==> config.mk <==
export PLATFORM = asap7
export DESIGN_NAME = mem_bus_master_flat
export DESIGN_NICKNAME = d
export VERILOG_FILES = /design/src/rtl/mem_bus_master_pkg.sv /design/src/rtl/mem_bus_master_if.sv /design/src/rtl/mem_bus_master_load_align.sv /design/src/rtl/mem_bus_master.sv /design/src/flat_wrapper.sv
export SDC_FILE = /design/constraint.sdc
export NUM_CORES = 1
export LEC_CHECK = 0
export BUFFER_PORTS_ARGS = -buffer_cell BUFx2_ASAP7_75t_R
export CAP_MARGIN = 10
export CORE_ASPECT_RATIO = 0.75
export CORE_MARGIN = 1
export CORE_UTILIZATION = 58
export CORNER = BC
export DETAILED_ROUTE_END_ITERATION = 8
export HOLD_SLACK_MARGIN = 8.0
export PLACE_DENSITY = 0.93
export SLEW_MARGIN = 20
export SYNTH_ARGS = -nofsm -noshare
export SYNTH_HDL_FRONTEND = slang
export SYNTH_SLANG_ARGS = --single-unit
export TNS_END_PERCENT = 50
==> constraint.sdc <==
# times in ps, capacitances in fF
create_clock -name clk -period 520 [get_ports clk]
set_clock_uncertainty 15 [all_clocks]
set_input_delay 78 -clock clk [delete_from_list [all_inputs] [get_ports clk]]
set_output_delay 78 -clock clk [all_outputs]
set_load 1 [all_outputs]
==> src/rtl/mem_bus_master_pkg.sv <==
// rtl/mem_bus_master_pkg.sv - funct3 codes, FSM encodings and lane helpers for the MEM-stage bus master
package mem_bus_master_pkg;

    localparam logic [2:0] F3_LB  = 3'b000;
    localparam logic [2:0] F3_LH  = 3'b001;
    localparam logic [2:0] F3_LW  = 3'b010;
    localparam logic [2:0] F3_LBU = 3'b100;
    localparam logic [2:0] F3_LHU = 3'b101;
    localparam logic [2:0] F3_SB  = 3'b000;
    localparam logic [2:0] F3_SH  = 3'b001;
    localparam logic [2:0] F3_SW  = 3'b010;

    localparam logic [0:0] ST_IDLE = 1'b0;
    localparam logic [0:0] ST_REQ  = 1'b1;

    localparam int BE_W            = 4;
    localparam int TIMEOUT_DEFAULT = 255;

    function automatic logic f3_legal(input logic load, input logic [2:0] f3);
        if (load)
            return f3 inside {F3_LB, F3_LH, F3_LW, F3_LBU, F3_LHU};
        return f3 inside {F3_SB, F3_SH, F3_SW};
    endfunction

    // funct3[1:0] encodes the access size for both loads and stores
    function automatic logic f3_misaligned(input logic [2:0] f3, input logic [1:0] a);
        case (f3[1:0])
            2'b01:   return a[0];
            2'b10:   return a != 2'b00;
            default: return 1'b0;
        endcase
    endfunction

    function automatic logic [BE_W-1:0] byte_enables(input logic load, input logic [2:0] f3,
                                                     input logic [1:0] a);
        if (load)
            return 4'b1111;
        case (f3[1:0])
            2'b00:   return 4'b0001 << a;
            2'b01:   return 4'b0011 << a;
            default: return 4'b1111;
        endcase
    endfunction

    function automatic logic [31:0] store_lanes(input logic [2:0] f3, input logic [31:0] d);
        case (f3[1:0])
            2'b00:   return {4{d[7:0]}};
            2'b01:   return {2{d[15:0]}};
            default: return d;
        endcase
    endfunction

endpackage

==> src/rtl/mem_bus_master_if.sv <==
// rtl/mem_bus_master_if.sv - single-outstanding req/ack data bus between MEM stage and memory
interface mem_bus_master_if #(
    parameter int ADDR_W = 32,
    parameter int DATA_W = 32
);
    logic              req;
    logic              we;
    logic [ADDR_W-3:0] addr;
    logic [3:0]        be;
    logic [DATA_W-1:0] wdata;
    logic              ack;
    logic [DATA_W-1:0] rdata;

    modport master (output req, we, addr, be, wdata, input ack, rdata);
    modport slave  (input req, we, addr, be, wdata, output ack, rdata);
endinterface

==> src/rtl/mem_bus_master_load_align.sv <==
// rtl/mem_bus_master_load_align.sv - selects the addressed lane of a read word and sign/zero-extends it
module mem_bus_master_load_align
    import mem_bus_master_pkg::*;
(
    input  logic [31:0] rdata,
    input  logic [2:0]  funct3,
    input  logic [1:0]  addr_lo,
    output logic [31:0] data
);
    logic [31:0] lane;

    always_comb begin
        lane = rdata >> {addr_lo, 3'b000};
        case (funct3)
            F3_LB:   data = {{24{lane[7]}}, lane[7:0]};
            F3_LH:   data = {{16{lane[15]}}, lane[15:0]};
            F3_LW:   data = rdata;
            F3_LBU:  data = {24'd0, lane[7:0]};
            F3_LHU:  data = {16'd0, lane[15:0]};
            default: data = '0;
        endcase
    end
endmodule

==> src/rtl/mem_bus_master.sv <==
// rtl/mem_bus_master.sv - MEM-stage load/store engine driving a req/ack data bus with fault detection
module mem_bus_master
    import mem_bus_master_pkg::*;
#(
    parameter int ADDR_W  = 32,
    parameter int DATA_W  = 32,
    parameter int TIMEOUT = TIMEOUT_DEFAULT
) (
    input  logic              clk,
    input  logic              reset,
    input  logic              ex_en,
    input  logic              ex_load,
    input  logic              ex_store,
    input  logic [2:0]        ex_funct3,
    input  logic [ADDR_W-1:0] ex_alu_out,
    input  logic [DATA_W-1:0] ex_store_data,
    output logic              mem_busy,
    output logic [DATA_W-1:0] mem_data_to_gpr,
    output logic              misalign_exc,
    output logic              access_fault,
    output logic [ADDR_W-1:0] fault_addr,
    mem_bus_master_if.master  bus
);
    localparam logic [7:0] CNT_LAST = 8'(TIMEOUT - 1);

    logic [0:0]  state;
    logic [7:0]  cnt;
    logic [2:0]  funct3_q;
    logic [1:0]  addr_lo_q;

    logic        req_valid;
    logic        legal;
    logic        misaligned;
    logic        in_idle;
    logic        accept;
    logic        reject_illegal;
    logic        reject_misalign;
    logic        timeout_hit;
    logic        load_ack;
    logic [31:0] aligned;

    assign req_valid  = ex_en && (ex_load || ex_store);
    assign legal      = f3_legal(ex_load, ex_funct3);
    assign misaligned = f3_misaligned(ex_funct3, ex_alu_out[1:0]);
    assign in_idle    = (state == ST_IDLE);

    assign reject_illegal  = in_idle && req_valid && !legal;
    assign reject_misalign = in_idle && req_valid && legal && misaligned;
    assign accept          = in_idle && req_valid && legal && !misaligned;

    // An ack landing on the last allowed cycle completes the access instead of faulting
    assign timeout_hit = (state == ST_REQ) && !bus.ack && (cnt == CNT_LAST);
    assign load_ack    = (state == ST_REQ) && bus.ack && !bus.we;

    mem_bus_master_load_align u_load_align (
        .rdata   (bus.rdata),
        .funct3  (funct3_q),
        .addr_lo (addr_lo_q),
        .data    (aligned)
    );

    assign mem_busy        = in_idle ? accept : (!bus.ack && !timeout_hit);
    assign mem_data_to_gpr = load_ack ? aligned : '0;
    assign misalign_exc    = reject_misalign;
    assign access_fault    = reject_illegal || timeout_hit;

    always_ff @(posedge clk or negedge reset) begin
        if (!reset) begin
            state      <= ST_IDLE;
            cnt        <= '0;
            funct3_q   <= '0;
            addr_lo_q  <= '0;
            fault_addr <= '0;
            bus.req    <= 1'b0;
            bus.we     <= 1'b0;
            bus.addr   <= '0;
            bus.be     <= '0;
            bus.wdata  <= '0;
        end else begin
            case (state)
                ST_IDLE: begin
                    if (reject_illegal || reject_misalign)
                        fault_addr <= ex_alu_out;
                    if (accept) begin
                        bus.req   <= 1'b1;
                        bus.we    <= !ex_load;
                        bus.addr  <= ex_alu_out[ADDR_W-1:2];
                        bus.be    <= byte_enables(ex_load, ex_funct3, ex_alu_out[1:0]);
                        bus.wdata <= store_lanes(ex_funct3, ex_store_data);
                        funct3_q  <= ex_funct3;
                        addr_lo_q <= ex_alu_out[1:0];
                        cnt       <= '0;
                        state     <= ST_REQ;
                    end
                end
                default: begin
                    if (bus.ack) begin
                        bus.req <= 1'b0;
                        state   <= ST_IDLE;
                    end else if (timeout_hit) begin
                        fault_addr <= {bus.addr, addr_lo_q};
                        bus.req    <= 1'b0;
                        state      <= ST_IDLE;
                    end else begin
                        cnt <= cnt + 8'd1;
                    end
                end
            endcase
        end
    end
endmodule

==> src/flat_wrapper.sv <==
// flat-port wrapper written by rule: the top's interface ports become plain ports
module mem_bus_master_flat import mem_bus_master_pkg::*;
#(
    parameter int ADDR_W  = 32,
    parameter int DATA_W  = 32,
    parameter int TIMEOUT = TIMEOUT_DEFAULT
)
  (clk, reset, ex_en, ex_load, ex_store, ex_funct3, ex_alu_out, ex_store_data, mem_busy, mem_data_to_gpr, misalign_exc, access_fault, fault_addr, bus_req, bus_we, bus_addr, bus_be, bus_wdata, bus_ack, bus_rdata);
  mem_bus_master_if #(.ADDR_W(ADDR_W), .DATA_W(DATA_W)) bus_i ();
  input  logic clk;
  input  logic reset;
  input  logic ex_en;
  input  logic ex_load;
  input  logic ex_store;
  input  logic [2:0] ex_funct3;
  input  logic [ADDR_W-1:0] ex_alu_out;
  input  logic [DATA_W-1:0] ex_store_data;
  output logic mem_busy;
  output logic [DATA_W-1:0] mem_data_to_gpr;
  output logic misalign_exc;
  output logic access_fault;
  output logic [ADDR_W-1:0] fault_addr;
  output wire logic [$bits(bus_i.req)-1:0] bus_req;
  output wire logic [$bits(bus_i.we)-1:0] bus_we;
  output wire logic [$bits(bus_i.addr)-1:0] bus_addr;
  output wire logic [$bits(bus_i.be)-1:0] bus_be;
  output wire logic [$bits(bus_i.wdata)-1:0] bus_wdata;
  input wire logic [$bits(bus_i.ack)-1:0] bus_ack;
  input wire logic [$bits(bus_i.rdata)-1:0] bus_rdata;
  assign bus_req = bus_i.req;
  assign bus_we = bus_i.we;
  assign bus_addr = bus_i.addr;
  assign bus_be = bus_i.be;
  assign bus_wdata = bus_i.wdata;
  assign bus_i.ack = bus_ack;
  assign bus_i.rdata = bus_rdata;
  mem_bus_master #(.ADDR_W(ADDR_W), .DATA_W(DATA_W), .TIMEOUT(TIMEOUT)) u_core (.clk(clk), .reset(reset), .ex_en(ex_en), .ex_load(ex_load), .ex_store(ex_store), .ex_funct3(ex_funct3), .ex_alu_out(ex_alu_out), .ex_store_data(ex_store_data), .mem_busy(mem_busy), .mem_data_to_gpr(mem_data_to_gpr), .misalign_exc(misalign_exc), .access_fault(access_fault), .fault_addr(fault_addr), .bus(bus_i));
endmodule
==> results of run 1 <==
==> flip-flops by register name (all words and copies together) (netlist names) <==
| signal | count |
|---|---|
| u_core.bus.we | 1 |
| u_core.state | 1 |
| u_core.cnt | 8 |
| u_core.funct3_q | 3 |
| u_core.bus.req | 1 |
| u_core.fault_addr | 32 |
| u_core.bus.be | 4 |
| u_core.bus.addr | 30 |
| u_core.bus.wdata | 32 |
| u_core.addr_lo_q | 2 |
==> worst register-to-register path: stages (launching register included) <==
cell	delay, ps
DFFASRHQNx1	43
BUFx3	55
OA211x2	63
OA211x2	38
AND3x2	71
OA211x2	84
AOI21x1	10
==> cell families after synthesis <==
group,Yosys count,synth area share
simple gates,198,0.1713
buf+inv,196,0.1021
other cells,1,0.0004241
compound gates,303,0.3072
flops,114,0.4190
==> area by class of cell <==
cell class / count / share of cell area
multi-input cells: 501 / 0.3818
inverters: 139 / 0.04691
well taps: 84 / 0.01890
clock inverters: 10 / 0.006525
flip-flops and latches: 114 / 0.3334
repair buffers: 245 / 0.1394
clock buffers: 22 / 0.03454
tie cells: 114 / 0.03847
==> per-layer routing <==
layer | vias to the layer above | share of wire | GRT usage
M1 | 3199 | - | -
M2 | 4403 | 0.31 | 0.2862
M3 | 815 | 0.45 | 0.2323
M4 | 159 | 0.18 | 0.06551
M5 | 0 | 0.056 | 0.04105
M6 | 0 | 0 | 0
M7 | - | 0 | 0
==> through the flow <==
step,total power (W),worst slack (ps),area [sq um]
6_report,0.001420,82.05,129.6
5_1_grt,0.001462,71.33,129.6
4_1_cts,0.001419,78.47,129.6
3_5_place_dp,0.001017,116.4,124.3
3_3_place_gp,0.001009,119.9,124.3
2_1_floorplan,0.0008557,220.8,108.1
==> cell usage after synthesis, drive strengths merged <==
cell type,instances,share of area
NAND2,67,0.057
OA21,92,0.091
NOR3,1,0.0016
OR2,16,0.014
AND2,69,0.059
AOI22,1,0.0014
NOR2,10,0.0090
AND4,2,0.0020
AO22,10,0.013
DFFASRHQN,114,0.42
AOI21,52,0.059
INV,139,0.059
OR4,5,0.0049
TIEHI,1,0.00042
OR5,1,0.0011
AO32,16,0.018
AND3,9,0.0078
OAI21,10,0.011
BUF,57,0.043
AO21,89,0.075
OR3,17,0.014
NAND3,1,0.0016
OA31,1,0.0021
OA211,32,0.036
==> power by group through the flow <==
stage | registers [W] | logic, W | clock network (W)
final | 0.000524 | 0.000492 | 0.000404
after CTS | 0.000523 | 0.000491 | 0.000405
after global placement | 0.000527 | 0.000482 | 0
after detailed placement | 0.000529 | 0.000489 | 0
after floorplan | 0.000507 | 0.000349 | 0
after global routing | 0.000530 | 0.000515 | 0.000417
==> layout by cell type (no fill, tap or decap), types with 5 or more instances in the layout <==
cell type / netlist / routed
BUFx2: 51 / 239
TIEHIx1: 1 / 114
AOI21x1: 52 / 52
AO21x1: 89 / 89
OAI21x1: 10 / 10
NAND2x1: 67 / 67
DFFASRHQNx1: 114 / 114
OA21x2: 92 / 92
NOR2x1: 9 / 9
OR3x1: 17 / 17
OR4x1: 5 / 5
OA211x2: 32 / 32
AND2x2: 69 / 69
AO32x1: 16 / 16
OR2x2: 16 / 16
INVx1: 139 / 139
AND3x1: 8 / 8
BUFx10: 0 / 16
AO22x1: 10 / 10
==> worst paths after layout <==
kind                                                    from                           endpoint  slack, ps  cells past startpoint
max                                   u_core.state$_DFF_PN0_                           mem_busy         82                      5
min                                           ex_alu_out[30]    u_core.bus.addr[28]$_DFFE_PN0P_         20                      2
max reg2reg                           u_core.state$_DFF_PN0_   u_core.bus.wdata[31]$_DFFE_PN0P_        126                      6
min reg2reg                u_core.fault_addr[27]$_DFFE_PN0P_  u_core.fault_addr[27]$_DFFE_PN0P_         25                      1
max in group asynchronous                              reset   u_core.bus.wdata[28]$_DFFE_PN0P_        340                      2
min in group asynchronous                              reset  u_core.fault_addr[13]$_DFFE_PN0P_         28                      1
==> impl_metrics.tcl, run 1 <==
set metrics [dict create \
    outcome "completed" \
    tightest_slew_ps 193.0 \
    place_congestion 0.6015 \
    ir_worst_vdd_mv 4.728 \
    ioPinCount 240 \
    cp-end-kind "primary output" \
    rsz0062_at_grt "no" \
    clock_latency_ps 62 \
    layout.cells.non_filler 1229 \
    cts_buffer_depth 2 \
    dpl.cell_count 1197 \
    crit_family "compound AO/OA/AOI/OAI gates" \
    multi_input_area_sq_um 49.48 \
    crit_path_frequent_cell "OA211x2" \
    overflow 0 \
    core_area_sq_um 173.9 \
    critPathArrivalTime_ps 345 \
    io_buffers 239 \
    dr_total_vias 8576 \
    switching_share 0.3336 \
    clk_pin_slew_ps 11 \
    drive_gt1_frac 0.4279 \
    detail_route.wl_per_cell_um 2.021 \
    synth-warning-count 1 \
    fmax_ghz 2.283 \
    power_frac_seq 0.369 \
    track_usage 0.1263 \
    synth_cells 812 \
    cts_made_buffers 17 \
    worstPathMaxFanout 66 \
    cts_tree "done" \
    die_h_um 13.55 \
    combPwrFrac 0.346 \
    root_buffer "BUFx4" \
    n_antenna_cell 0 \
    maxCapViolCount 0 \
    start_kind "flip-flop" \
    p_clk_frac 0.284 \
    fin_nets 1237 \
    synth_seq_cells 114 \
    fin_tns_setup_ps 0 \
    maxSlewHeadroom 0.3969 \
    fillCellCount 854 \
    totalWireLength_um 2484 \
    finalMaxSlewViolations 0 \
    drtIter0Drc 224 \
    dieArea_sq_um 235.7 \
    htree_levels 4 \
    setup_viol 0 \
    crit_path_max_incr_delay_ps 61 \
    period_needed_ps 437.9 \
    vias_per_cell 6.978 \
    area_delta_synth_final_pct 25.66 \
    wl_m2_um 766 \
    fin_util 0.7452 \
    power.internal_w 0.0009460 \
    drtAntennaViolNets 0 \
    cp.required_ps 427 \
    first_pass_iters 4 \
    grt_max_degree 72 \
    p_leak_nw 69.88 \
    min_path_type "in2reg" \
    regArea_sq_um 43.22 \
    grt_pass1_vias 7940 \
    critPathSlowestCell "OA211x2" \
    wl_m3_um 1130 \
    start_util 0.5931 \
    clock-sinks 114 \
    synth.distinct_cells 29 \
    chipWidth_um 17.40 \
    rows 42 \
    holdBufCountCts 0 \
    cts_setup_buffers 0 \
    whs_ps 20.26 \
    route.m4.wl_um 446 \
    hold_viol_final 0 \
    postCtsResizedCells 0 \
    power.switching_w 0.0004736 \
    power.density_cell_area_mw_per_mm2 10950 \
    syn_avg_cell_area_sq_um 0.1270 \
    grt_pass1_wl_um 3851 \
    worst-path-buf-inv 2 \
    critPathKind "reg2out" \
    finalCritPeriodShare 0.8422 \
    crit_chain "BUFx3 -> OA211x2 -> OA211x2 -> AO32x1 -> BUFx2" \
    synth_area_sq_um 103.1 \
    hpwl_um 1853 \
    drc_errors 0 \
    synth_seq_area_share 0.4190 \
]
Note: power is estimated with default switching activity, not from simulation.
==> run 2, diff against run 1 <==
--- a/config.mk
+++ b/config.mk
@@ -9,11 +9,11 @@
 export CAP_MARGIN = 10
 export CORE_ASPECT_RATIO = 0.75
 export CORE_MARGIN = 1
-export CORE_UTILIZATION = 58
+export CORE_UTILIZATION = 48
 export CORNER = BC
 export DETAILED_ROUTE_END_ITERATION = 8
 export HOLD_SLACK_MARGIN = 8.0
-export PLACE_DENSITY = 0.93
+export PLACE_DENSITY = 0.83
 export SLEW_MARGIN = 20
 export SYNTH_ARGS = -nofsm -noshare
 export SYNTH_HDL_FRONTEND = slang
==> constraint.sdc (replaced) <==
# times in ps, capacitances in fF
create_clock -name clk -period 380 [get_ports clk]
set_clock_uncertainty 15 [all_clocks]
set_input_delay 57 -clock clk [delete_from_list [all_inputs] [get_ports clk]]
set_output_delay 57 -clock clk [all_outputs]
set_load 1 [all_outputs]
==> impl_metrics.tcl, run 2 (synthesis results as in run 1) <==
set metrics [dict create \
    cts_tree "done" \
    maxSlewHeadroom 0.5644 \
    clk_pin_slew_ps 11 \
    fin_util 0.6469 \
    maxCapViolCount 0 \
    tightest_slew_ps 139.4 \
    first_pass_iters 4 \
    rsz0062_at_grt "no" \
    grt_max_degree 58 \
    reg2regPathDepth 5 \
    cts_buffer_depth 2 \
    final_common_cell "BUFx2" \
    track_usage 0.1142 \
    drtIter0Drc 266 \
    chipWidth_um 18.93 \
    critPathArrivalTime_ps 293 \
    drtAntennaViolNets 0 \
    dr_total_vias 8980 \
    p_leak_nw 73.69 \
    start_kind "flip-flop" \
    finalMaxSlewViolations 0 \
    crit_chain "BUFx6f -> NAND2x1 -> OA211x2 -> OAI21x1 -> OA211x2 -> AO21x1 -> BUFx2" \
    cp.required_ps 308 \
    setup.worst_path.start "u_core.addr_lo_q[0]$_DFFE_PN0P_" \
    r2r_setup_slack_ps 81 \
    grt_pass1_vias 8265 \
    period_needed_ps 364.6 \
    power.density_cell_area_mw_per_mm2 14650 \
    reg2reg_from "u_core.state$_DFF_PN0_" \
    io_buffers 239 \
    worstPathMaxFanout 22 \
    hpwl_um 1945 \
    root_buffer "BUFx4" \
    grt_pass1_wl_um 4063 \
    setup_viol 0 \
    start_util 0.4929 \
    outcome "completed" \
    ioPinCount 240 \
    overflow 0 \
    dieArea_sq_um 278.1 \
    htree_levels 4 \
    finalCritPeriodShare 0.9595 \
    final_cell_mix "301 x BUFx2, 138 x INVx1, 114 x DFFASRHQNx1, 114 x TIEHIx1, 92 x OA21x2" \
    area_delta_synth_final_pct 31.25 \
    crit_path_frequent_cell "OA211x2" \
    fillCellCount 1124 \
    rows 46 \
    ir_worst_vdd_mv 4.593 \
    critPathSlowestCell "DFFASRHQNx1" \
    drive_gt1_frac 0.4613 \
    vias_per_cell 6.876 \
    r2r-end "u_core.bus.wdata[25]$_DFFE_PN0P_" \
    place_congestion 0.6020 \
    fmax_ghz 2.743 \
    crit_path_end "mem_data_to_gpr[25]" \
    cp-end-kind "primary output" \
    reg.largest.list "u_core.bus.wdata (32), u_core.fault_addr (32), u_core.bus.addr (30)" \
    die_h_um 14.70 \
    fin_tns_setup_ps 0 \
    totalWireLength_um 2656 \
    hold_viol_final 0 \
    cts_made_buffers 17 \
    core_area_sq_um 209.3 \
    n_antenna_cell 0 \
    crit_path_max_incr_delay_ps 74 \
    clock_latency_ps 61 \
    fin_nets 1306 \
    critPathKind "reg2out" \
    drc_errors 0 \
    clock-sinks 114 \
    detail_route.wl_per_cell_um 2.034 \
    min_path_type "in2reg" \
    cts_setup_buffers 0 \
]
## run 2: layout make-up
class	count	area, sq um	area share
tap	92	2.683	0.01982
inverter	139	6.094	0.04502
clock inverter	5	0.4228	0.003123
multi-input combinational	501	49.48	0.3655
sequential	114	43.22	0.3192
clock buffer	27	5.147	0.03802
timing repair buffer	314	23.34	0.1724
tie	114	4.986	0.03683
## run 2: critical path, delay by kind of cell, from the launching register on
kind                   cells  cell delay (ps)
AO/OA/AOI/OAI              4               96
flip-flops                 1               73
buffers and inverters      2               45
AND/OR/NAND/NOR            1               13
## run 2: timing repair
action                                  4_1_cts  5_1_grt
hold buffers                                 51        9
endpoints found under the hold margin        73        9
endpoints found under the setup margin       17        0
gates resized for setup                       1        0
## run 2: per-layer routing
metal	routed length, um	global-route usage	vias up
M7	0	0	-
M6	0	0	2
M5	152	0.04209	2
M4	381	0.05358	150
M3	1210	0.2147	728
M2	912	0.2527	4761
M1	-	-	3337
## run 2: worst min path at each step
stage	start	end	depth (start not counted)
finish	ex_funct3[0]	u_core.funct3_q[0]$_DFFE_PN0P_	3
global route	ex_funct3[0]	u_core.funct3_q[0]$_DFFE_PN0P_	3
CTS	ex_store_data[7]	u_core.bus.wdata[7]$_DFFE_PN0P_	3
detailed placement	u_core.bus.wdata[18]$_DFFE_PN0P_	u_core.bus.wdata[18]$_DFFE_PN0P_	1
global placement	u_core.fault_addr[17]$_DFFE_PN0P_	u_core.fault_addr[17]$_DFFE_PN0P_	1
floorplan	u_core.fault_addr[10]$_DFFE_PN0P_	u_core.fault_addr[10]$_DFFE_PN0P_	1
## run 2: report_power, final
| group | leakage (nW) | total, W | switching, W | internal [W] |
|---|---|---|---|---|
| sequential | 13.5 | 0.000706 | 0.000109 | 0.000598 |
| clock | 5.13 | 0.000577 | 0.000198 | 0.000379 |
| combinational | 55.1 | 0.000700 | 0.000337 | 0.000363 |
## run 2: per-stage QoR
step / power, W / cells / hold slack (ps) / setup slack, ps / area (sq um)
2_1_floorplan: 0.001171 / 925 / 22.99 / 111.6 / 108.1
6_report: 0.001983 / 1306 / 13.35 / 15.39 / 135.4
4_1_cts: 0.001983 / 1297 / 8.024 / 14.30 / 134.7
3_5_place_dp: 0.001397 / 1214 / 24.27 / 64.08 / 125.4
3_3_place_gp: 0.001387 / 1214 / 24.03 / 69.60 / 125.4
5_1_grt: 0.002045 / 1306 / 9.963 / 3.128 / 135.4
==> run 3, diff against run 2 <==
--- a/config.mk
+++ b/config.mk
@@ -9,7 +9,7 @@
 export CAP_MARGIN = 10
 export CORE_ASPECT_RATIO = 0.75
 export CORE_MARGIN = 1
-export CORE_UTILIZATION = 48
+export CORE_UTILIZATION = 54
 export CORNER = BC
 export DETAILED_ROUTE_END_ITERATION = 8
 export HOLD_SLACK_MARGIN = 8.0
==> constraint.sdc (replaced) <==
# times in ps, capacitances in fF
create_clock -name clk -period 340 [get_ports clk]
set_clock_uncertainty 15 [all_clocks]
set_input_delay 51 -clock clk [delete_from_list [all_inputs] [get_ports clk]]
set_output_delay 51 -clock clk [all_outputs]
set_load 1 [all_outputs]
==> impl_metrics.tcl, run 3 (synthesis results as in run 1) <==
set metrics [dict create \
    outcome "completed" \
    holdPathEnd "u_core.bus.we$_DFFE_PN0P_" \
    area_delta_synth_final_pct 32.24 \
    crit_path_frequent_cell "AO21x1" \
    drc_errors 0 \
    totalWireLength_um 2596 \
    regArea_sq_um 43.22 \
    reg.largest.list "u_core.bus.wdata (32), u_core.fault_addr (32), u_core.bus.addr (30)" \
    detail_route.wl_per_cell_um 1.964 \
    p_leak_nw 74.49 \
    die_h_um 13.97 \
    vias_per_cell 6.898 \
    hold_viol_final 0 \
    fin_nets 1326 \
    drtIter0Drc 286 \
    fin_tns_setup_ps 0 \
    crit_path_max_incr_delay_ps 42 \
    crit_family "compound AO/OA/AOI/OAI gates" \
    worstPathMaxFanout 36 \
    grt_pass1_vias 8510 \
    io_buffers 239 \
    cp.required_ps 274 \
    r2r_setup_slack_ps 65 \
    setup_viol 0 \
    maxCapViolCount 0 \
    maxSlewHeadroom 0.4806 \
    critPathKind "reg2out" \
    overflow 0 \
    final_common_cell "BUFx2" \
    setup.worst_path.start "u_core.addr_lo_q[0]$_DFFE_PN0P_" \
    final_cell_mix "312 x BUFx2, 139 x INVx1, 114 x DFFASRHQNx1, 114 x TIEHIx1, 92 x OA21x2" \
    cts_made_buffers 17 \
    chipWidth_um 17.96 \
    hpwl_um 1937 \
    n_antenna_cell 0 \
    start_kind "flip-flop" \
    power.density_cell_area_mw_per_mm2 16010 \
    multi_input_area_sq_um 49.60 \
    track_usage 0.1262 \
    min_path_type "in2reg" \
    clock_latency_ps 64 \
    critPathSlowestCell "DFFASRHQNx1" \
    first_pass_iters 4 \
    dieArea_sq_um 250.9 \
    fillCellCount 1023 \
    tightest_slew_ps 166.2 \
    finalCritPeriodShare 0.9747 \
    place_congestion 0.6059 \
    r2r-end "u_core.bus.wdata[20]$_DFFE_PN0P_" \
    critPathArrivalTime_ps 265 \
    finalMaxSlewViolations 0 \
    rsz0062_at_grt "no" \
    reg2regPathDepth 7 \
    dr_total_vias 9119 \
    reg2reg_from "u_core.state$_DFF_PN0_" \
    period_needed_ps 331.4 \
    htree_levels 4 \
    cp-end-kind "primary output" \
    ir_worst_vdd_mv 7.638 \
    grt_pass1_wl_um 4110 \
    holdPathStages 4 \
    grt_max_degree 66 \
    worst-path-buf-inv 2 \
    rows 44 \
    clk_pin_slew_ps 11 \
    start_util 0.5450 \
    cts_tree "done" \
    root_buffer "BUFx4" \
    fin_util 0.7207 \
    fmax_ghz 3.018 \
    min_from "ex_load" \
    ioPinCount 240 \
    cts_buffer_depth 2 \
    crit_chain "BUFx6f -> AND2x2 -> AO21x1 -> AO22x1 -> OA211x2 -> AO21x1 -> BUFx2" \
    core_area_sq_um 189.2 \
    drtAntennaViolNets 0 \
    drive_gt1_frac 0.4692 \
    clock-sinks 114 \
]
[run 3: cell type report]
type                            count  share of cell area
Timing Repair Buffer              333              0.1816
Multi-Input combinational cell    502              0.3637
Clock inverter                     10            0.006307
Tie cell                          114             0.03656
Sequential cell                   114              0.3168
Inverter                          139             0.04458
Clock buffer                       22             0.03164
Tap cell                           88             0.01881
[run 3: worst min-delay path, cell delays in order]
cell and delay (ps):
BUFx2 10, BUFx2 18, NAND2x1 7, OA21x2 11
[run 3: per-layer routing]
| metal | vias up | wire [um] | GRT usage |
|---|---|---|---|
| M7 | - | 0 | 0 |
| M1 | 3380 | - | - |
| M3 | 811 | 1184 | 0.2379 |
| M6 | 0 | 0 | 0 |
| M5 | 0 | 131 | 0.03745 |
| M2 | 4764 | 865 | 0.2931 |
| M4 | 164 | 414 | 0.05253 |
[run 3: worst max path at each step]
stage / slack [ps] / cells after the start / endpoint
3_3_place_gp: 52 / 7 / u_core.fault_addr[26]$_DFFE_PN0P_
6_report: 9 / 7 / mem_data_to_gpr[24]
2_1_floorplan: 78 / 8 / mem_data_to_gpr[21]
5_1_grt: 2 / 8 / mem_data_to_gpr[9]
3_5_place_dp: 50 / 7 / u_core.fault_addr[13]$_DFFE_PN0P_
4_1_cts: 8 / 7 / mem_data_to_gpr[24]
[run 3: power by group]
group / total (W) / internal (W) / switching [W]
clock network: 0.000603 / 0.000372 / 0.000231
registers: 0.000787 / 0.000668 / 0.000119
logic: 0.000795 / 0.000413 / 0.000381
[run 3: metrics by stage]
step | std cells | power (W) | setup slack, ps | instance area [sq um] | hold WS [ps]
floorplan | 925 | 0.001309 | 77.59 | 108.1 | 19.10
global route | 1322 | 0.002254 | 2.197 | 136.4 | 8.438
CTS | 1319 | 0.002180 | 7.504 | 136.1 | 8.935
finish | 1322 | 0.002184 | 8.601 | 136.4 | 10.31
detailed placement | 1215 | 0.001563 | 50.46 | 125.7 | 24.31
global placement | 1215 | 0.001553 | 52.08 | 125.7 | 24.12
[run 3: timing repair]
item,CTS,global route
setup endpoints to repair,0,24
hold endpoints to repair,92,0
setup buffers,0,2
hold buffers,72,0
gates resized for setup,0,0
